Note: the PDK is modified. The flow below ran on ASAP7 with modified .lib files, in which the cells' delays, pin capacitances and power were randomly rescaled. The results are therefore not those of the original ASAP7. The other PDK files (.lef, .gds, wire RC) are unchanged.

## src/rtl/pipe_scroller_pkg.sv

```systemverilog
// Shared VGA timing constants, derived widths and state encodings for the
// pipe scroller game-state stage.
package pipe_scroller_pkg;

    localparam int unsigned WIDTH  = 640;
    localparam int unsigned H_TOT  = 800;
    localparam int unsigned HEIGHT = 480;
    localparam int unsigned V_TOT  = 525;
    localparam int unsigned P_NUM  = 4;

    localparam int unsigned HW = $clog2(H_TOT);
    localparam int unsigned VW = $clog2(V_TOT);

    typedef enum logic [1:0] {
        ST_IDLE = 2'b00,
        ST_RUN  = 2'b01,
        ST_STOP = 2'b10
    } state_t;

endpackage

```

## src/rtl/pipe_scroller_if.sv

```systemverilog
// Control inputs and renderer-facing outputs of the pipe scroller.
interface pipe_scroller_if;
    import pipe_scroller_pkg::*;

    logic                  iFrameTick;
    logic                  iStart;
    logic                  iCollision;
    logic [HW-1:0]         oPipePos;
    logic [P_NUM*VW-1:0]   oWindowsPos;
    logic [7:0]            oScore;
    logic [1:0]            oState;

    modport master (
        output iFrameTick, iStart, iCollision,
        input  oPipePos, oWindowsPos, oScore, oState
    );

    modport slave (
        input  iFrameTick, iStart, iCollision,
        output oPipePos, oWindowsPos, oScore, oState
    );

endinterface

```

## src/rtl/pipe_scroller_window_lfsr.sv

```systemverilog
// Free-running 16-bit Galois LFSR folded into a window height range.
module window_lfsr
    import pipe_scroller_pkg::*;
#(
    parameter logic [15:0] SEED      = 16'hACE1,
    parameter int unsigned WIN_MIN   = 80,
    parameter int unsigned WIN_RANGE = 221
) (
    input  logic          clk,
    input  logic          rst,
    output logic [VW-1:0] window
);

    logic [15:0] lfsr;
    logic [8:0]  fold;

    // Right-shifting Galois LFSR, x^16+x^14+x^13+x^11+1, runs every clock.
    always_ff @(posedge clk) begin
        if (rst) begin
            lfsr <= SEED;
        end else begin
            lfsr <= {1'b0, lfsr[15:1]} ^ (lfsr[0] ? 16'hB400 : 16'h0000);
        end
    end

    // Low byte folded once into 0..WIN_RANGE-1, then offset by WIN_MIN.
    always_comb begin
        fold = {1'b0, lfsr[7:0]};
        if (fold >= 9'(WIN_RANGE)) begin
            fold = fold - 9'(WIN_RANGE);
        end
        window = VW'(WIN_MIN) + VW'(fold);
    end

endmodule

```

## src/rtl/pipe_scroller.sv

```systemverilog
// Per-frame pipe position, gap windows and BCD score with run/stop control.
module pipe_scroller
    import pipe_scroller_pkg::*;
#(
    parameter int unsigned PIPE_W       = 64,
    parameter int unsigned PIPE_SPACING = 160,
    parameter int unsigned SPEED        = 2,
    parameter int unsigned BIRD_X       = 200,
    parameter int unsigned INIT_X       = 640,
    parameter int unsigned WIN_INIT     = 200,
    parameter int unsigned WIN_MIN      = 80,
    parameter int unsigned WIN_RANGE    = 221,
    parameter logic [15:0] LFSR_SEED    = 16'hACE1
) (
    input  logic             iClk,
    input  logic             iRst,
    pipe_scroller_if.slave   bus
);

    state_t        state;
    logic [HW-1:0] pipePos;
    logic [VW-1:0] win [P_NUM];
    logic [7:0]    score;
    logic [VW-1:0] newWin;

    logic [HW:0]   posExt;
    logic [HW:0]   movedPos;
    logic [HW:0]   recycledPos;
    logic          normalMove;
    logic          crossing;
    logic [7:0]    scoreInc;

    window_lfsr #(
        .SEED      (LFSR_SEED),
        .WIN_MIN   (WIN_MIN),
        .WIN_RANGE (WIN_RANGE)
    ) uLfsr (
        .clk    (iClk),
        .rst    (iRst),
        .window (newWin)
    );

    // Move arithmetic at HW+1 bits so sums never wrap.
    always_comb begin
        posExt      = {1'b0, pipePos};
        normalMove  = posExt >= (HW+1)'(SPEED);
        movedPos    = posExt - (HW+1)'(SPEED);
        recycledPos = posExt + (HW+1)'(PIPE_SPACING) - (HW+1)'(SPEED);
        crossing    = ((posExt + (HW+1)'(PIPE_W)) >= (HW+1)'(BIRD_X)) &&
                      ((movedPos + (HW+1)'(PIPE_W)) < (HW+1)'(BIRD_X));
    end

    // Saturating two-digit BCD increment.
    always_comb begin
        scoreInc = score;
        if (score != 8'h99) begin
            if (score[3:0] == 4'd9) begin
                scoreInc = {score[7:4] + 4'd1, 4'd0};
            end else begin
                scoreInc = {score[7:4], score[3:0] + 4'd1};
            end
        end
    end

    // Run/stop controller and all registered game state.
    always_ff @(posedge iClk) begin
        if (iRst) begin
            state   <= ST_IDLE;
            pipePos <= HW'(INIT_X);
            score   <= 8'h00;
            for (int unsigned k = 0; k < P_NUM; k++) win[k] <= VW'(WIN_INIT);
        end else begin
            case (state)
                ST_IDLE: begin
                    if (bus.iStart) state <= ST_RUN;
                end
                ST_RUN: begin
                    if (bus.iCollision) begin
                        state <= ST_STOP;
                    end else if (bus.iFrameTick) begin
                        if (normalMove) begin
                            pipePos <= movedPos[HW-1:0];
                            if (crossing) score <= scoreInc;
                        end else begin
                            pipePos <= recycledPos[HW-1:0];
                            for (int unsigned k = 0; k < P_NUM - 1; k++) win[k] <= win[k+1];
                            win[P_NUM-1] <= newWin;
                        end
                    end
                end
                ST_STOP: begin
                    if (bus.iStart) begin
                        state   <= ST_IDLE;
                        pipePos <= HW'(INIT_X);
                        score   <= 8'h00;
                        for (int unsigned k = 0; k < P_NUM; k++) win[k] <= VW'(WIN_INIT);
                    end
                end
                default: state <= ST_IDLE;
            endcase
        end
    end

    // Window slots packed for the renderer.
    always_comb begin
        bus.oWindowsPos = '0;
        for (int unsigned k = 0; k < P_NUM; k++) bus.oWindowsPos[k*VW +: VW] = win[k];
    end

    assign bus.oPipePos = pipePos;
    assign bus.oScore   = score;
    assign bus.oState   = state;

endmodule

```

## src/flat_wrapper.sv

```systemverilog
// flat-port wrapper written by rule: the top's interface ports become plain ports
module pipe_scroller_flat import pipe_scroller_pkg::*;
#(
    parameter int unsigned PIPE_W       = 64,
    parameter int unsigned PIPE_SPACING = 160,
    parameter int unsigned SPEED        = 2,
    parameter int unsigned BIRD_X       = 200,
    parameter int unsigned INIT_X       = 640,
    parameter int unsigned WIN_INIT     = 200,
    parameter int unsigned WIN_MIN      = 80,
    parameter int unsigned WIN_RANGE    = 221,
    parameter logic [15:0] LFSR_SEED    = 16'hACE1
)
  (iClk, iRst, bus_iFrameTick, bus_iStart, bus_iCollision, bus_oPipePos, bus_oWindowsPos, bus_oScore, bus_oState);
  pipe_scroller_if bus_i ();
  input  logic iClk;
  input  logic iRst;
  input wire logic [$bits(bus_i.iFrameTick)-1:0] bus_iFrameTick;
  input wire logic [$bits(bus_i.iStart)-1:0] bus_iStart;
  input wire logic [$bits(bus_i.iCollision)-1:0] bus_iCollision;
  output wire logic [$bits(bus_i.oPipePos)-1:0] bus_oPipePos;
  output wire logic [$bits(bus_i.oWindowsPos)-1:0] bus_oWindowsPos;
  output wire logic [$bits(bus_i.oScore)-1:0] bus_oScore;
  output wire logic [$bits(bus_i.oState)-1:0] bus_oState;
  assign bus_i.iFrameTick = bus_iFrameTick;
  assign bus_i.iStart = bus_iStart;
  assign bus_i.iCollision = bus_iCollision;
  assign bus_oPipePos = bus_i.oPipePos;
  assign bus_oWindowsPos = bus_i.oWindowsPos;
  assign bus_oScore = bus_i.oScore;
  assign bus_oState = bus_i.oState;
  pipe_scroller #(.PIPE_W(PIPE_W), .PIPE_SPACING(PIPE_SPACING), .SPEED(SPEED), .BIRD_X(BIRD_X), .INIT_X(INIT_X), .WIN_INIT(WIN_INIT), .WIN_MIN(WIN_MIN), .WIN_RANGE(WIN_RANGE), .LFSR_SEED(LFSR_SEED)) u_core (.iClk(iClk), .iRst(iRst), .bus(bus_i));
endmodule
```

## config.mk

```make
export PLATFORM = asap7
export DESIGN_NAME = pipe_scroller_flat
export DESIGN_NICKNAME = d
export VERILOG_FILES = /design/src/rtl/pipe_scroller_pkg.sv /design/src/rtl/pipe_scroller_if.sv /design/src/rtl/pipe_scroller_window_lfsr.sv /design/src/rtl/pipe_scroller.sv /design/src/flat_wrapper.sv
export SDC_FILE = /design/constraint.sdc
export NUM_CORES = 1
export LEC_CHECK = 0
export BUFFER_PORTS_ARGS = -buffer_cell BUFx2_ASAP7_75t_R
export CAP_MARGIN = 20
export CORE_MARGIN = 1
export CORE_UTILIZATION = 40
export CORNER = WC
export DETAILED_ROUTE_END_ITERATION = 6
export PLACE_DENSITY_LB_ADDON = 0.3
export SLEW_MARGIN = 20
export SYNTH_ARGS = -nofsm -noshare
export SYNTH_HDL_FRONTEND = slang
export SYNTH_SLANG_ARGS = --single-unit
export WC_NLDM_LIB_FILES = /design/modified/asap7sc7p5t_AO_RVT_SS_nldm_211120.lib /design/modified/asap7sc7p5t_INVBUF_RVT_SS_nldm_220122.lib /design/modified/asap7sc7p5t_OA_RVT_SS_nldm_211120.lib /design/modified/asap7sc7p5t_SIMPLE_RVT_SS_nldm_211120.lib /design/modified/asap7sc7p5t_SEQ_RVT_SS_nldm_220123.lib
```

## constraint.sdc

```tcl
# times in ps, capacitances in fF
create_clock -name iClk -period 880 [get_ports iClk]
set_input_delay 0 -clock iClk [delete_from_list [all_inputs] [get_ports iClk]]
set_output_delay 0 -clock iClk [all_outputs]
set_load 10 [all_outputs]
```

## asap7_excerpts/config.mk

```make
# From asap7/config.mk (excerpt)
# A value set with ?= is a default, which the design's own settings replace.
export DONT_USE_CELLS          = *x1p*_ASAP7* *xp*_ASAP7*
export DONT_USE_CELLS          += SDF* ICG*
export MIN_ROUTING_LAYER       ?= M2
export MIN_CLK_ROUTING_LAYER   ?= M4
export MAX_ROUTING_LAYER       ?= M7
```

## asap7_excerpts/tech.lef

```lef
# From asap7/lef/asap7_tech_1x_201209.lef (excerpt)
LAYER M2
  TYPE ROUTING ;
  DIRECTION HORIZONTAL ;
  WIDTH 0.018 ;
  PITCH 0.045 0.036 ;
END M2
LAYER M3
  TYPE ROUTING ;
  DIRECTION VERTICAL ;
  PITCH 0.036 ;
  WIDTH 0.018 ;
END M3
LAYER M4
  TYPE ROUTING ;
  DIRECTION HORIZONTAL ;
  PITCH 0.048 ;
  WIDTH 0.024 ;
END M4
LAYER M5
  TYPE ROUTING ;
  DIRECTION VERTICAL ;
  PITCH 0.048 ;
  WIDTH 0.024 ;
END M5
LAYER M6
  TYPE ROUTING ;
  DIRECTION HORIZONTAL ;
  PITCH 0.064 ;
  WIDTH 0.032 ;
END M6
LAYER M7
  TYPE ROUTING ;
  DIRECTION VERTICAL ;
  PITCH 0.064 ;
  WIDTH 0.032 ;
  TYPE ROUTING ;
  DIRECTION VERTICAL ;
END M7
# From asap7/lef/asap7sc7p5t_28_R_1x_220121a.lef (excerpt)
SITE asap7sc7p5t
  CLASS CORE ;
  SIZE 0.054 BY 0.270 ;
END asap7sc7p5t
```

## asap7_excerpts/setRC.tcl

```tcl
# From asap7/setRC.tcl (excerpt)
# kohm/um and fF/um, for estimates until the routed wires are extracted.
set_layer_rc -layer M2 -resistance 4.62311E-02 -capacitance 1.84542E-01
set_layer_rc -layer M3 -resistance 3.63251E-02 -capacitance 1.53955E-01
set_layer_rc -layer M4 -resistance 2.03083E-02 -capacitance 1.89434E-01
set_layer_rc -layer M5 -resistance 1.93005E-02 -capacitance 1.71593E-01
set_layer_rc -layer M6 -resistance 1.18619E-02 -capacitance 1.76146E-01
set_layer_rc -layer M7 -resistance 1.25311E-02 -capacitance 1.47030E-01
set_wire_rc -signal -resistance 3.23151E-02 -capacitance 1.73323E-01
set_wire_rc -clock -resistance 5.13971E-02 -capacitance 1.44549E-01
```

## asap7_excerpts/modified/cells.lib

```liberty
/* modified .lib: these are not the original PDK's values */
/* Excerpt of the modified library that the flow read. Cells: for some kinds of gate, the type with
   the most instances after synthesis (run 1). It also covers part of the worst setup path after
   synthesis (run 1). Delay tables are given for some arcs of that path, cut to the rows and columns
   near its slews and loads. Of an arc's conditions, only those that set its delay on the path are
   kept. The other tables are samples, cut to their first index points. All files have the units and
   conditions of the first. Other cells, attributes and tables are omitted. */
/* /design/modified/asap7sc7p5t_AO_RVT_SS_nldm_211120.lib (modified) */
library (asap7sc7p5t_AO_RVT_SS_nldm_211120) {
  delay_model : table_lookup;
  capacitive_load_unit (1,ff);
  leakage_power_unit : "1pW";
  time_unit : "1ps";
  voltage_unit : "1V";
  nom_voltage : 0.63;
  lu_table_template (delay_template_7x7_x1) {
    variable_1 : input_net_transition;
    variable_2 : total_output_net_capacitance;
  }
  cell (AO21x1_ASAP7_75t_R) {
    area : 0.08748;
    leakage_power () {
      value : 654.184;
    }
    pin (Y) {
      direction : output;
      function : "(A1 * A2) + (B)";
    }
    pin (A1) {
      direction : input;
      capacitance : 0.535086;
    }
    pin (A2) {
      direction : input;
      capacitance : 0.549382;
    }
    pin (B) {
      direction : input;
      capacitance : 0.550307;
    }
  }
  cell (AO32x1_ASAP7_75t_R) {
    area : 0.11664;
    pin (Y) {
      direction : output;
      function : "(A1 * A2 * A3) + (B1 * B2)";
      timing () {
        related_pin : "B1";
        timing_sense : positive_unate;
        timing_type : combinational;
        when : "(A1 * A2 * !A3 * B2)";
        cell_fall (delay_template_7x7_x1) {
          index_1 ("20, 40");
          index_2 ("0.72, 1.44");
          values ( \
            "66.6252, 74.2236", \
            "75.5348, 83.1066" \
          );
        }
      }
    }
    pin (A1) {
      direction : input;
      capacitance : 0.485657;
    }
    pin (A2) {
      direction : input;
      capacitance : 0.398168;
    }
    pin (A3) {
      direction : input;
      capacitance : 0.4484;
    }
    pin (B1) {
      direction : input;
      capacitance : 0.432008;
    }
    pin (B2) {
      direction : input;
      capacitance : 0.388018;
    }
  }
}
/* /design/modified/asap7sc7p5t_INVBUF_RVT_SS_nldm_220122.lib (modified) */
library (asap7sc7p5t_INVBUF_RVT_SS_nldm_211120) {
  lu_table_template (delay_template_7x7_x1) {
    variable_1 : input_net_transition;
    variable_2 : total_output_net_capacitance;
  }
  power_lut_template (power_template_7x7_x1) {
    variable_1 : input_transition_time;
    variable_2 : total_output_net_capacitance;
  }
  cell (BUFx2_ASAP7_75t_R) {
    area : 0.0729;
    leakage_power () {
      value : 1357.85;
    }
    pin (Y) {
      direction : output;
      function : "A";
      internal_power () {
        related_pin : "A";
        rise_power (power_template_7x7_x1) {
          index_1 ("5, 10, 20");
          index_2 ("1.44, 2.88");
          values ( \
            "0.164321, 0.171805", \
            "0.162049, 0.169283", \
            "0.157051, 0.163181" \
          );
        }
      }
    }
    pin (A) {
      direction : input;
      capacitance : 0.64832;
    }
  }
  cell (BUFx6f_ASAP7_75t_R) {
    area : 0.1458;
    pin (Y) {
      direction : output;
      function : "A";
      timing () {
        related_pin : "A";
        timing_sense : positive_unate;
        timing_type : combinational;
        cell_fall (delay_template_7x7_x1) {
          index_1 ("20, 40, 80");
          index_2 ("5.76, 11.52");
          values ( \
            "43.138, 50.7031", \
            "52.3889, 59.9143", \
            "66.309, 74.2834" \
          );
        }
      }
    }
    pin (A) {
      direction : input;
      capacitance : 1.43263;
    }
  }
  cell (INVx1_ASAP7_75t_R) {
    area : 0.04374;
    leakage_power () {
      value : 289.935;
    }
    pin (Y) {
      direction : output;
      function : "!A";
      internal_power () {
        related_pin : "A";
        rise_power (power_template_7x7_x1) {
          index_1 ("5, 10");
          index_2 ("0.72, 1.44");
          values ( \
            "0.114095, 0.115857", \
            "0.110834, 0.113344" \
          );
        }
      }
    }
    pin (A) {
      direction : input;
      capacitance : 0.561403;
    }
  }
  cell (INVx5_ASAP7_75t_R) {
    area : 0.10206;
    pin (Y) {
      direction : output;
      function : "!A";
      timing () {
        related_pin : "A";
        timing_sense : negative_unate;
        timing_type : combinational;
        cell_fall (delay_template_7x7_x1) {
          index_1 ("80, 160, 320");
          index_2 ("11.52, 23.04");
          values ( \
            "39.4876, 54.9679", \
            "53.98, 76.2841", \
            "73.4405, 104.988" \
          );
        }
      }
    }
    pin (A) {
      direction : input;
      capacitance : 2.61686;
    }
  }
}
/* /design/modified/asap7sc7p5t_OA_RVT_SS_nldm_211120.lib (modified) */
library (asap7sc7p5t_OA_RVT_SS_nldm_211120) {
  lu_table_template (delay_template_7x7_x1) {
    variable_1 : input_net_transition;
    variable_2 : total_output_net_capacitance;
  }
  cell (OA211x2_ASAP7_75t_R) {
    area : 0.11664;
    leakage_power () {
      value : 1212.15;
    }
    pin (Y) {
      direction : output;
      function : "(A1 * B * C) + (A2 * B * C)";
      timing () {
        related_pin : "A1";
        timing_sense : positive_unate;
        timing_type : combinational;
        cell_rise (delay_template_7x7_x1) {
          index_1 ("5, 10");
          index_2 ("1.44, 2.88");
          values ( \
            "40.1039, 47.0199", \
            "41.5747, 48.4737" \
          );
        }
      }
    }
    pin (A1) {
      direction : input;
      capacitance : 0.447993;
    }
    pin (A2) {
      direction : input;
      capacitance : 0.476589;
    }
    pin (B) {
      direction : input;
      capacitance : 0.361293;
    }
    pin (C) {
      direction : input;
      capacitance : 0.371404;
    }
  }
}
/* /design/modified/asap7sc7p5t_SIMPLE_RVT_SS_nldm_211120.lib (modified) */
library (asap7sc7p5t_SIMPLE_RVT_SS_nldm_211120) {
  lu_table_template (delay_template_7x7_x1) {
    variable_1 : input_net_transition;
    variable_2 : total_output_net_capacitance;
  }
  cell (AND2x2_ASAP7_75t_R) {
    area : 0.08748;
    leakage_power () {
      value : 1106.65;
    }
    pin (Y) {
      direction : output;
      function : "(A * B)";
      timing () {
        related_pin : "A";
        timing_sense : positive_unate;
        timing_type : combinational;
        cell_rise (delay_template_7x7_x1) {
          index_1 ("5, 10, 20");
          index_2 ("1.44, 2.88");
          values ( \
            "26.915, 32.3118", \
            "28.2713, 33.6654", \
            "30.763, 36.1403" \
          );
        }
      }
    }
    pin (A) {
      direction : input;
      capacitance : 0.510145;
    }
    pin (B) {
      direction : input;
      capacitance : 0.559042;
    }
  }
  cell (NAND2x1_ASAP7_75t_R) {
    area : 0.08748;
    leakage_power () {
      value : 795.522;
    }
    pin (Y) {
      direction : output;
      function : "(!A) + (!B)";
    }
    pin (A) {
      direction : input;
      capacitance : 1.06363;
    }
    pin (B) {
      direction : input;
      capacitance : 1.06311;
    }
  }
  cell (NAND2x2_ASAP7_75t_R) {
    area : 0.1458;
    pin (Y) {
      direction : output;
      function : "(!A) + (!B)";
      timing () {
        related_pin : "B";
        timing_sense : negative_unate;
        timing_type : combinational;
        cell_rise (delay_template_7x7_x1) {
          index_1 ("20, 40");
          index_2 ("2.88, 5.76, 11.52");
          values ( \
            "34.8688, 49.7483, 78.7189", \
            "45.8451, 61.2014, 90.0083" \
          );
        }
      }
    }
    pin (A) {
      direction : input;
      capacitance : 2.0599;
    }
    pin (B) {
      direction : input;
      capacitance : 2.19759;
    }
  }
  cell (NOR2x1_ASAP7_75t_R) {
    area : 0.08748;
    leakage_power () {
      value : 595.113;
    }
    pin (Y) {
      direction : output;
      function : "(!A * !B)";
    }
    pin (A) {
      direction : input;
      capacitance : 1.02482;
    }
    pin (B) {
      direction : input;
      capacitance : 1.04166;
    }
  }
  cell (NOR2x2_ASAP7_75t_R) {
    area : 0.1458;
    pin (Y) {
      direction : output;
      function : "(!A * !B)";
      timing () {
        related_pin : "A";
        timing_sense : negative_unate;
        timing_type : combinational;
        cell_fall (delay_template_7x7_x1) {
          index_1 ("40, 80, 160, 320");
          index_2 ("1.44, 2.88");
          values ( \
            "27.0063, 32.4495", \
            "37.1948, 44.4944", \
            "51.7018, 61.6061", \
            "73.0118, 86.5627" \
          );
        }
      }
    }
    pin (A) {
      direction : input;
      capacitance : 1.97304;
    }
    pin (B) {
      direction : input;
      capacitance : 2.10067;
    }
  }
  cell (OR3x1_ASAP7_75t_R) {
    area : 0.08748;
    leakage_power () {
      value : 757.096;
    }
    pin (Y) {
      direction : output;
      function : "(A) + (B) + (C)";
      timing () {
        related_pin : "A";
        timing_sense : positive_unate;
        timing_type : combinational;
        cell_fall (delay_template_7x7_x1) {
          index_1 ("20, 40, 80");
          index_2 ("0.72, 1.44");
          values ( \
            "46.6848, 52.6518", \
            "52.672, 58.602", \
            "62.8423, 69.2722" \
          );
        }
      }
    }
    pin (A) {
      direction : input;
      capacitance : 0.538195;
    }
    pin (B) {
      direction : input;
      capacitance : 0.500685;
    }
    pin (C) {
      direction : input;
      capacitance : 0.501196;
    }
  }
  cell (TIELOx1_ASAP7_75t_R) {
    area : 0.04374;
    leakage_power () {
      value : 1.05467;
    }
    pin (L) {
      direction : output;
      function : "0";
    }
  }
  cell (XNOR2x2_ASAP7_75t_R) {
    area : 0.16038;
    leakage_power () {
      value : 1705.58;
    }
    pin (Y) {
      direction : output;
      function : "(A * B) + (!A * !B)";
      timing () {
        related_pin : "A";
        timing_sense : positive_unate;
        timing_type : combinational;
        when : "B";
        cell_rise (delay_template_7x7_x1) {
          index_1 ("5, 10, 20");
          index_2 ("1.44, 2.88, 5.76");
          values ( \
            "28.6811, 33.9741, 43.1197", \
            "29.8713, 35.1663, 44.3127", \
            "32.2173, 37.5026, 46.6518" \
          );
        }
      }
    }
    pin (A) {
      direction : input;
      capacitance : 0.884147;
    }
    pin (B) {
      direction : input;
      capacitance : 0.841615;
    }
  }
}
/* /design/modified/asap7sc7p5t_SEQ_RVT_SS_nldm_220123.lib (modified) */
library (asap7sc7p5t_SEQ_RVT_SS_nldm_220123) {
  lu_table_template (delay_template_7x7) {
    variable_1 : input_net_transition;
    variable_2 : total_output_net_capacitance;
  }
  power_lut_template (passive_power_template_7x1) {
    variable_1 : input_transition_time;
  }
  cell (DFFHQNx1_ASAP7_75t_R) {
    area : 0.2916;
    leakage_power () {
      value : 1605.6;
    }
    pin (QN) {
      direction : output;
      function : "IQN";
      timing () {
        related_pin : "CLK";
        timing_sense : non_unate;
        timing_type : rising_edge;
        cell_rise (delay_template_7x7) {
          index_1 ("5, 10");
          index_2 ("5.76, 11.52");
          values ( \
            "111.26, 149.639", \
            "113.082, 151.464" \
          );
        }
      }
    }
    pin (CLK) {
      direction : input;
      capacitance : 0.571697;
      internal_power () {
        when : "(!D * !QN)";
        fall_power (passive_power_template_7x1) {
          index_1 ("5, 10, 20");
          values ( \
            "0.740135, 0.736686, 0.729967" \
          );
        }
      }
    }
    pin (D) {
      direction : input;
      capacitance : 0.671649;
    }
    ff (IQN,IQNN) {
      clocked_on : "CLK";
      next_state : "!D";
    }
  }
}
```

(results with the modified .lib)
# Word level (Yosys, flattened, before mapping)
# Memory sizes are Yosys's and may differ from the RTL's.
# Cells that the tools add are included.
# totals
ff_bits	36
ramBits	40
input_bits	5
out_inout_bits	60
elab_cells	87
memories	1
# classes
add_sub_neg	9
n_lt_le_gt_ge	4
n_eq_ne	13
muxes	39
bitwise_logic	9
reduce_logical	7
# memory_table
memory	depth	width	rd	rd_ports_with_merged_regs	wr	line_no	source
u_core.win	4	10	4	0	4	pipe_scroller.sv:22	logic [VW-1:0] win [P_NUM];
# op_table
cell	n
10-bit 2-to-1 mux	12
8-bit 2-to-1 mux	7
10-bit case mux with 2 select lines	1
16-bit 2-to-1 mux	1
8-bit case mux with 2 select lines	1
15-bit by 16-bit XOR with 16-bit output	1
1-bit 2-to-1 mux	12
10-bit by 7-bit adder with 11-bit output, second input constant	1
11-bit by 7-bit adder with 11-bit output, second input constant	1
11-bit by 8-bit greater-or-equal comparator with 1-bit output, second input constant	1
11-bit by 8-bit less-than comparator with 1-bit output, second input constant	1
10-bit by 2-bit subtractor with 11-bit output, second input constant	1
10-bit by 8-bit adder with 10-bit output, second input constant	1
7-bit by 9-bit adder with 10-bit output, first input constant	1
10-bit by 2-bit greater-or-equal comparator with 1-bit output, second input constant	1
2-bit inequality test, second input constant	5
10-bit by 2-bit subtractor with 10-bit output, second input constant	1
9-bit 2-to-1 mux	1
8-bit by 8-bit subtractor with 9-bit output, second input constant	1
4-bit by 1-bit adder with 4-bit output, second input constant	2
8-bit greater-or-equal comparator, second input constant	1
2-bit by 1-bit inequality test with 1-bit output, second input constant	4
8-bit inequality test, second input constant	1
1-bit OR	8
12 further kinds	14

# Logic depth before layout (Yosys ltp)
# Gate-level depths: netlist (run 1).
# depth
word_depth	9
mapped_depth	9
depth_no_buf	5

# Hierarchy
# Synthesis (run 1) repeated with hierarchy kept, for this count alone.
# hier_totals
cells_unflattened	383
area_unflattened_um2	49.572
# by_module_without_submodules
module	n_inst	cells_per_inst	area_each_um2	seq_area_each_um2
pipe_scroller	1	304	38.783	17.204
window_lfsr	1	79	10.789	4.666

# Worst setup path after synthesis (run 1)
# OpenSTA, ideal clock, no wires.
# synth_timing
kind	flip-flop to flip-flop
start	reg u_core.state[0] (netlist: u_core.bus.oState[0])
end	mem u_core.win[1][5] in the netlist's numbering
setup_time_ps	9.5
t_arrival_ps	551.9
required_time_ps	870.5
setup_slack_ps	318.6
path_stages_with_launch	9
path_buffers	3
synth_period_minus_slack_ps	561.4
path_cell_list	DFFHQNx1 INVx5 OR3x1 BUFx6f NAND2x2 NOR2x2 BUFx6f AO32x1 BUFx3
# synth_lines
element	line_no	source
start: declaration	pipe_scroller.sv:20	state_t state;
start signal: assignment	pipe_scroller.sv:68	state <= ST_IDLE;
start signal: assignment	pipe_scroller.sv:75	if (bus.iStart) state <= ST_RUN;
start signal: assignment	pipe_scroller.sv:79	state <= ST_STOP;
end: declaration	pipe_scroller.sv:22	

# The excerpt's cells in the synthesized netlist (run 1)
# synth_cell_usage
cell	n	total_area_um2
DFFHQNx1	71	20.704
INVx1	70	3.062
BUFx2	38	2.770
NAND2x1	29	2.537
AND2x2	19	1.662
OA211x2	17	1.983
AO21x1	17	1.487
NOR2x1	17	1.487
AO32x1	14	1.633
OR3x1	12	1.050
BUFx6f	6	0.875
XNOR2x2	4	0.642
NAND2x2	1	0.146
NOR2x2	1	0.146
INVx5	1	0.102
TIELOx1	1	0.044
types not in the excerpt (24)	84	10.235
all cells	402	50.563

# Worst setup path after synthesis (run 1), arc by arc
# OpenSTA, ideal clock, no wires.
# synth_launch
kind	flip-flop to flip-flop
launch_clk_at_ps	0.0
# synth_arcs
cell	arc	edge_in_out	in_slew_ps	load_fF	arc_delay_ps	t_out_ps
DFFHQNx1	CLK to QN	rise to rise	0.0	6.34	113.3	113.3
INVx5	A to Y	rise to fall	106.0	13.82	47.7	161.0
OR3x1	A to Y	fall to fall	52.4	1.43	61.8	222.9
BUFx6f	A to Y	fall to fall	29.6	6.50	48.5	271.4
NAND2x2	B to Y	fall to rise	24.8	6.67	57.1	328.5
NOR2x2	A to Y	rise to fall	102.1	2.86	49.1	377.6
BUFx6f	A to Y	fall to fall	49.1	8.88	59.7	437.3
AO32x1	B1 to Y	fall to fall	30.9	0.75	71.8	509.1
BUFx3	A to Y	fall to fall	30.6	0.66	42.8	551.9
# synth_path_end
t_arrival_ps	551.9
required_time_ps	870.5
setup_slack_ps	318.6

(results with the modified .lib)
==> impl_metrics.tcl, run 1 <==
set metrics [dict create \
    vdd_ir_drop_max_v 0.00281 \
    grtUsagem4 0.0272 \
    worst_pin_slew_ps 225 \
    core_um2 124 \
    post-place-ws_ps 230 \
    ys.flop_type "DFFHQNx1" \
    start_kind "flip-flop" \
    m3_usage 0.125 \
    drtPass1Iterations 3 \
    cts.reportedPaths.clkPinSlew_ps 54 \
    powerDensity_mw_per_mm2 3900 \
    wl_um 919 \
    grt_pass1_wl_mm 1.48 \
    async_reset_ff_frac 0 \
    synth_top_cell_area_share 0.409 \
    drt_iter0_markers 96 \
    synthTopCellsByArea "DFFHQNx1, INVx1, BUFx2" \
    ys_types 40 \
    critPathMaxStageDelay_ps 148 \
    critPathKind "flip-flop to flip-flop" \
    synthCells 402 \
    final_common_cell "BUFx2" \
    postCtsSetupBuffers 0 \
    fin_crit_sh 0.754 \
    crit_family "simple AND/OR/NAND/NOR gates" \
    grt_pass1_vias 3237 \
    via_count 3498 \
    antenna-diode-count 0 \
    fillers 624 \
    syn_area_um2 50.6 \
    detail-route-antenna-nets 0 \
    num_io_pins 65 \
    chipWidth_um 13.2 \
    wl_per_cell_um 1.72 \
    end_kind "flip-flop" \
    setup_viol 0 \
    finalPower_mw 0.223 \
    numCtsBuffers 9 \
    setup_slack_ps 217 \
    yosysTopAreaCell "DFFHQNx1" \
    clock_latency_ps 136 \
    max_cap_viol_count 0 \
    path_cells "NAND3x2 -> OR5x1 -> OR3x1 -> BUFx2 -> NAND2x1 -> OA211x2" \
    relSlewSlack 0.295 \
    grt_use_total 0.0637 \
    utilization 0.462 \
    cp.required_ps 994 \
    cp.arrival_ps 777 \
    area_delta_synth_final_pct 13.0 \
    grt-ovfl-total 0 \
    status "finished clean" \
    final_layout_size_suffix_gt1_frac 0.356 \
    start_util 0.409 \
    dieHeight_um 13.2 \
    cts_tree "built" \
    setup_tns_ps 0 \
    avgSynthCellArea_um2 0.126 \
    finalHoldViolCount 0 \
    synth_seq_area_share 0.409 \
    worstPathMaxFanout 13 \
    grt_busiest_layer "M2" \
    routed_via_density 6.55 \
    slew_violations 0 \
    skew_ps 9.79 \
    yosys_warnings 1 \
    gp_congestion 0.528 \
    leakage_nw 416 \
    final_nets 452 \
    critPathBufInv 1 \
    clk_path_buf_depth 2 \
    ys_seq_elements 71 \
    cts-root-buf "BUFx4" \
    hold_path_class "input pin to flip-flop" \
    portBuffers 59 \
    core.rowCount 41 \
    cts.htree.levels 3 \
    gr-usage-m2 0.140 \
    dp_hpwl_um 660 \
    cts_sinks 71 \
    post-route-min-period_ps 663 \
    fmax_mhz 1510 \
    final_cell_mix "BUFx2, DFFHQNx1, INVx1" \
    rsz0062_at_grt "false" \
    slowest_stage "DFFHQNx1" \
    die_area_um2 175 \
    route.detailed.drc 0 \
    grt_max_degree 28 \
]
-- worst reg2reg max path, stage delays in order (launching register included) --
cell and delay (ps):
DFFHQNx1 148, NAND3x2 53, OR5x1 95, OR3x1 121, BUFx2 125, NAND2x1 48, OA211x2 51
-- cell usage after synthesis, types with 2 or more instances --
cell type  number
AND2x2         19
AND3x1         12
AND4x1          9
AND5x1          4
AO21x1         17
AO31x2          2
AO32x1         14
AOI211x1        4
AOI22x1         7
BUFx2          38
BUFx3           2
BUFx6f          6
DFFHQNx1       71
INVx1          70
NAND2x1        29
NAND3x1         2
NOR2x1         17
OA211x2        17
OA21x2         12
OAI21x1         3
OR2x2           4
OR3x1          12
OR4x1           7
OR5x1           4
XNOR2x2         4
XOR2x2          2
-- power by group --
part	switching, mW	internal (mW)
logic	0.0112	0.00950
registers	0.00252	0.126
clock network	0.0328	0.0409
-- metal layers --
layer | vias up | wire (um) | share of wire
M2 | 1882 | 373 | 0.41
M3 | 182 | 440 | 0.48
M4 | 29 | 80 | 0.087
M5 | 0 | 25 | 0.027
M6 | 0 | 0 | 0
M7 | - | 0 | 0
M1 | 1405 | - | -
-- flip-flops by register name, indices dropped and copies added (netlist names) --
signal / cells
u_core.bus.oState: 2
u_core.bus.oScore: 8
u_core.bus.oPipePos: 9
u_core.uLfsr.lfsr: 16
u_core.win: 36
-- area by class of cell --
cell class | count | area [um^2] | area share
repair buffers | 77 | 5.70 | 0.0998
clock buffers | 11 | 1.79 | 0.0314
tie cells | 5 | 0.219 | 0.00383
clock inverters | 5 | 0.569 | 0.00995
inverters | 72 | 3.24 | 0.0567
well taps | 82 | 2.39 | 0.0419
flip-flops and latches | 71 | 20.7 | 0.362
multi-input cells | 211 | 22.5 | 0.394
-- metrics by stage --
stage | instance area, um^2 | hold slack, ps | std cells
final | 57.1 | 20.8 | 534
after global routing | 57.1 | 16.2 | 534
after CTS | 56.9 | 16.6 | 532
after detailed placement | 53.5 | 66.8 | 502
after global placement | 53.5 | 66.7 | 502
after floorplan | 50.7 | 18.9 | 406
-- cell families after synthesis --
group | count (synthesis) | synth area share
flip-flops | 71 | 0.409
buffers and inverters | 119 | 0.144
XOR/XNOR | 6 | 0.0190
AND/OR/NAND/NOR | 122 | 0.230
other | 1 | 0.000865
AO/OA/AOI/OAI | 83 | 0.197
-- path summary, 6_finish.rpt --
| check | startpoint | end | slack (ps) | cells past startpoint |
|---|---|---|---|---|
| worst min register to register | u_core.uLfsr.lfsr[10] | u_core.uLfsr.lfsr[9] | 70 | 1 |
| worst max register to register | u_core.bus.oPipePos[1] | u_core.win[0][4] | 217 | 6 |
| worst min-delay path | bus_iCollision | u_core.bus.oPipePos[8] | 21 | 5 |
| worst max-delay path | u_core.bus.oPipePos[1] | u_core.win[0][4] | 217 | 6 |
-- repair_timing --
action | 4_1_cts | 5_1_grt
hold buffers | 14 | 0
gates resized for setup | 0 | 0
endpoints found under the hold margin | 16 | 0
Power figures use the tool's default switching activity.
==> inputs of run 2 (changes only) <==
ABC_AREA = 1   (was not set)
clock period = 626 ps   (was 880 ps; I/O delays follow)
(results with the modified .lib)
==> run 2 against run 1 <==
Against the previous run:
- worst setup slack worse by 130 ps
- power is 28% higher
- area after synthesis is 1.8% higher
- register-to-register slack worse by 130 ps
- global-route usage hardly changed
- count of clock-buffer cells in the layout is 2 lower
- flip-flop and latch count stayed put
- combinational power is 52% higher
- utilization is 1.7 points higher
- final cell count is 12% higher
- synthesized cell count is 8.5% higher
==> impl_metrics.tcl, run 2 <==
set metrics [dict create \
    via_count 3490 \
    relSlewSlack 0.250 \
    status "finished clean" \
    dieHeight_um 13.3 \
    synthAdderAreaFrac 0 \
    rsz0062_at_grt "false" \
    postCtsSetupBuffers 0 \
    post-synth-top-count-cell "INVx1" \
    cts_sinks 71 \
    synthTopCellsByArea "DFFHQNx1, INVx1, OAI21x1" \
    critPathMaxStageDelay_ps 128 \
    worstPathMaxFanout 15 \
    final_nets 514 \
    cp.required_ps 755 \
    wl_um 874 \
    skew_ps 10.3 \
    clock_latency_ps 138 \
    slew_violations 0 \
    setup_tns_ps 0 \
    core_um2 125 \
    chipWidth_um 13.3 \
    drt_iter0_markers 43 \
    dp_hpwl_um 680 \
    core.rowCount 41 \
    avgSynthCellArea_um2 0.118 \
    grt_busiest_layer "M2" \
    end_kind "flip-flop" \
    whs_ps 9.38 \
    synth_comb_area_leader "compound AO/OA/AOI/OAI gates" \
    cts.htree.levels 3 \
    gp_congestion 0.555 \
    route.detailed.drc 0 \
    grt_max_degree 26 \
    post-route-min-period_ps 543 \
    grt_pass1_wl_mm 1.49 \
    ys_types 30 \
    routed_via_density 5.86 \
    synth_compound_area_frac 0.217 \
    grtUsagem4 0.0239 \
    async_reset_ff_frac 0 \
    cts-root-buf "BUFx4" \
    grt-ovfl-total 0 \
    critPathKind "flip-flop to flip-flop" \
    gr-usage-m2 0.143 \
    vdd_ir_drop_max_v 0.00295 \
    m3_usage 0.122 \
    synth_top_cell_area_share 0.402 \
    num_io_pins 65 \
    cp_common_cell "AND3x1" \
    multi_input_area_um2 23.4 \
    numCtsBuffers 9 \
    antenna-diode-count 0 \
    final_layout_size_suffix_gt1_frac 0.280 \
    fin_crit_sh 0.868 \
    die_area_um2 178 \
    cts.reportedPaths.clkPinSlew_ps 53 \
    yosys_warnings 1 \
    drtPass1Iterations 3 \
    yosys.area_share.simple 0.209 \
    regMostFlops "u_core.win" \
    clk_path_buf_depth 2 \
    final_cell_mix "INVx1, BUFx2, DFFHQNx1" \
    wl_per_cell_um 1.47 \
    grt_use_total 0.0638 \
    synth-xor-area-share 0.0280 \
    syn_area_um2 51.5 \
    max_cap_viol_count 0 \
    ff_latch_area_um2 20.7 \
    start_kind "flip-flop" \
    area_delta_synth_final_pct 16.1 \
    yosysTopAreaCell "DFFHQNx1" \
    powerDensity_mw_per_mm2 4780 \
    ys_seq_elements 71 \
    synth_commonest_cells "INVx1, DFFHQNx1, AND3x1, OAI21x1, NOR2x1" \
    fillers 709 \
    synthCells 436 \
    ys.flop_type "DFFHQNx1" \
    finalHoldViolCount 0 \
    largest_register_ff_count 36 \
    setup_viol 0 \
    detail-route-antenna-nets 0 \
    start_util 0.412 \
    grt_pass1_vias 3375 \
    synth_seq_area_share 0.402 \
    fmax_mhz 1840 \
    portBuffers 59 \
    cp.arrival_ps 672 \
    cts_tree "built" \
    leakage_nw 415 \
    path_cells "INVx3 -> NOR2x1 -> AND3x1 -> AND3x1 -> INVx2 -> NAND2x2 -> BUFx3 -> OAI22x1" \
    worst_pin_slew_ps 240 \
    final_common_cell "INVx1" \
    slowest_stage "DFFHQNx1" \
    hold_path_class "input pin to flip-flop" \
]
-- run 2: changes by cell type after synthesis, sizes merged, moves of 7 or more --
cell	before	now
OAI22	1	24
INV	72	130
XOR2	2	9
OR4	7	0
NOR2	18	41
OAI21	3	40
BUF	47	17
AND3	12	45
OA211	17	1
AOI22	7	0
NAND2	30	7
AO21	18	10
OR3	12	2
AO32	14	0
-- run 2: final cells by class --
cell class	instances	area share
Tap cell	82	0.0400
Clock buffer	9	0.0154
Timing Repair Buffer	75	0.0917
Multi-Input combinational cell	217	0.391
Clock inverter	7	0.0129
Sequential cell	71	0.346
Inverter	130	0.0992
Tie cell	5	0.00366
-- run 2: kinds of logic after synthesis --
logic type / Yosys count
buffers and inverters: 147
and+or+nand+nor: 116
AOI/OAI and AO/OA: 92
DFF: 71
xor gates and xnor gates: 9
other: 1
-- run 2: layer usage --
layer / vias to the layer above / wire length (um)
M1: 1479 / -
M2: 1836 / 368
M3: 130 / 416
M4: 45 / 58
M5: 0 / 31
M6: 0 / 0
M7: - / 0
-- run 2: per-stage QoR --
step	instance area (um^2)	utilization	power (mW)	setup WS [ps]	instances
global route	59.8	0.479	0.293	59.3	596
global placement	57.2	0.458	0.217	102	568
CTS	59.8	0.479	0.288	80.6	596
floorplan	51.7	-	0.214	79.5	440
detailed placement	57.2	0.458	0.217	91.3	568
finish	59.8	0.479	0.286	82.5	596
-- run 2: critical path: cells and delay by family, from the launching register on --
kind / cells / cell delay [ps]
AO/OA/AOI/OAI: 1 / 34
buffers and inverters: 3 / 162
flip-flops: 1 / 128
AND/OR/NAND/NOR: 4 / 205
-- run 2: worst paths after layout --
check | start | end | slack, ps | cells after the start
min reg2reg | u_core.uLfsr.lfsr[15] | u_core.uLfsr.lfsr[14] | 71 | 1
max | u_core.bus.oState[1] | u_core.win[1][4] | 83 | 8
max reg2reg | u_core.bus.oState[1] | u_core.win[1][4] | 83 | 8
min | bus_iFrameTick | u_core.bus.oPipePos[8] | 9 | 6
-- run 2: power breakdown --
part,switching [mW],internal (mW)
registers,0.00248,0.176
logic,0.0181,0.0135
clock network,0.0459,0.0295
total,0.0665,0.219
-- run 2: what timing repair did --
item	4_1_cts	5_1_grt
hold endpoints to repair	26	0
resized for setup	0	0
hold buffers	12	0
==> inputs of run 3 (changes only) <==
CELL_PAD_IN_SITES_DETAIL_PLACEMENT = 1   (was not set)
CELL_PAD_IN_SITES_GLOBAL_PLACEMENT = 1   (was not set)
(results with the modified .lib)
==> run 3 against run 2 <==
Against the previous run:
- final cell count down 0.17%
- sequential share of layout area down 0.62 points
- highest routed layer unchanged
- power up 8.4%
- hold slack worse by 1.5 ps
- count of clock-buffer cells in the layout up 1
==> impl_metrics.tcl, run 3 (synthesis gave the netlist of run 2 again) <==
set metrics [dict create \
    slowest_stage "DFFHQNx1" \
    worstPathMaxFanout 15 \
    core_um2 125 \
    max_cap_viol_count 0 \
    dieHeight_um 13.3 \
    ff_latch_area_um2 20.7 \
    start_kind "flip-flop" \
    die_area_um2 178 \
    cp_common_cell "AND3x1" \
    routed-wl-m3_um 437 \
    reg2reg_from "u_core.bus.oState[1]" \
    leakage_nw 423 \
    final_cell_mix "INVx1, BUFx2, DFFHQNx1" \
    utilization 0.487 \
    detail-route-antenna-nets 0 \
    grt_use_total 0.0674 \
    post_cts_resized 0 \
    worst_pin_slew_ps 241 \
    regToRegSetupSlack_ps 77 \
    routed_via_density 5.86 \
    hold_path_class "input pin to flip-flop" \
    cts_sinks 71 \
    fillers 882 \
    status "finished clean" \
    clk_path_buf_depth 2 \
    slew_violations 0 \
    wl_um 930 \
    multi_input_area_um2 23.4 \
    route.detailed.drc 0 \
    cts.reportedPaths.clkPinSlew_ps 61 \
    dp_hpwl_um 726 \
    final_common_cell "INVx1" \
    finalHoldViolCount 0 \
    hold_depth 6 \
    via_count 3484 \
    clock_latency_ps 139 \
    wl_per_cell_um 1.56 \
    cp.required_ps 756 \
    antenna-diode-count 0 \
    design_area_um2 60.9 \
    fmax_mhz 1820 \
    drt_iter0_markers 52 \
    vdd_ir_drop_max_v 0.00279 \
    post-route-min-period_ps 549 \
    whs_endpoint "u_core.bus.oPipePos[8]" \
    final_layout_size_suffix_gt1_frac 0.281 \
    grt_pass1_wl_mm 1.58 \
    cp.arrival_ps 679 \
    area_delta_synth_final_pct 18.3 \
    reg2reg_to "u_core.win[0][1]" \
    gp_congestion 0.539 \
    critPathKind "flip-flop to flip-flop" \
    drt-m2-wl_um 411 \
    num_io_pins 65 \
    crit_family "simple AND/OR/NAND/NOR gates" \
    regMostFlops "u_core.win" \
    path_cells "INVx3 -> NOR2x1 -> AND3x1 -> AND3x1 -> INVx2 -> NAND2x2 -> BUFx3 -> OAI22x1" \
    reg2reg_depth 8 \
    placed_area_um2 57.3 \
    fin_crit_sh 0.877 \
    critPathBufInv 3 \
    cts.htree.levels 3 \
    portBuffers 59 \
    hold_start "bus_iFrameTick" \
    largest_register_ff_count 36 \
    cts-root-buf "BUFx4" \
    skew_ps 11.0 \
    powerDensity_mw_per_mm2 5090 \
    rsz0062_at_grt "false" \
    relSlewSlack 0.246 \
    cts_tree "built" \
    end_kind "flip-flop" \
    setup_viol 0 \
    core.rowCount 41 \
    grt_pass1_vias 3529 \
    numCtsBuffers 9 \
    wl_m4_um 51 \
    start_util 0.412 \
    grt_max_degree 26 \
    chipWidth_um 13.3 \
    grt-ovfl-total 0 \
    drtPass1Iterations 3 \
    critPathMaxStageDelay_ps 130 \
    final_nets 513 \
    setup_tns_ps 0 \
    finalPower_mw 0.310 \
]
run 3: cell types whose count changed in the layout (fill, tap and decap cells not counted), moves of 2 or more:
cell          before  now
INVx3              1    3
CKINVDCx8          0    2
CKINVDCx6p67       0    2
BUFx2             74   72
INVx4              4    0
run 3: per-layer routing:
metal | share of wire | global-route usage | up-vias
M3 | 0.47 | 0.128 | 131
M2 | 0.44 | 0.157 | 1831
M7 | 0 | 0 | -
M1 | - | - | 1477
M6 | 0 | 0 | 0
M4 | 0.055 | 0.0251 | 45
M5 | 0.030 | 0.0209 | 0
run 3: repair_timing:
| item | in CTS | in global routing |
|---|---|---|
| hold buffers | 11 | 0 |
| endpoints found under the setup margin | 0 | 0 |
| setup buffers | 0 | 0 |
| hold endpoints to repair | 37 | 0 |
run 3: worst register-to-register path, stage by stage, from the launching register on:
cell      delay, ps
DFFHQNx1        130
INVx3            31
NOR2x1           28
AND3x1           58
AND3x1           56
INVx2            22
NAND2x2          66
BUFx3           110
OAI22x1          41
run 3: report_power, final:
group | switching, mW | internal [mW]
Clock | 0.0517 | 0.0474
Combinational | 0.0182 | 0.0134
Sequential | 0.00249 | 0.176
run 3: metrics by stage:
stage               hold slack, ps  setup WS (ps)  std cells
global route                  5.41           56.6        595
floorplan                     32.8           79.5        440
global placement              77.2            103        568
finish                        7.89           77.1        595
CTS                           3.50           77.1        595
detailed placement            76.1           91.1        568
run 3: worst max path at each step:
stage	from	end	cells after the start
CTS	u_core.bus.oState[1]	u_core.win[1][8]	8
floorplan	u_core.bus.oState[1]	u_core.bus.oScore[2]	10
global placement	u_core.bus.oState[1]	u_core.win[1][4]	8
detailed placement	u_core.bus.oState[1]	u_core.win[1][5]	8
global route	u_core.bus.oState[1]	u_core.win[1][8]	8
finish	u_core.bus.oState[1]	u_core.win[0][1]	8
run 3: final cells by class:
type,instances,share of cell area
multi-input cells,217,0.384
flip-flops and latches,71,0.340
inverters,130,0.0974
repair buffers,74,0.0891
well taps,82,0.0393
clock inverters,6,0.0244
clock buffers,10,0.0223
tie cells,5,0.00359
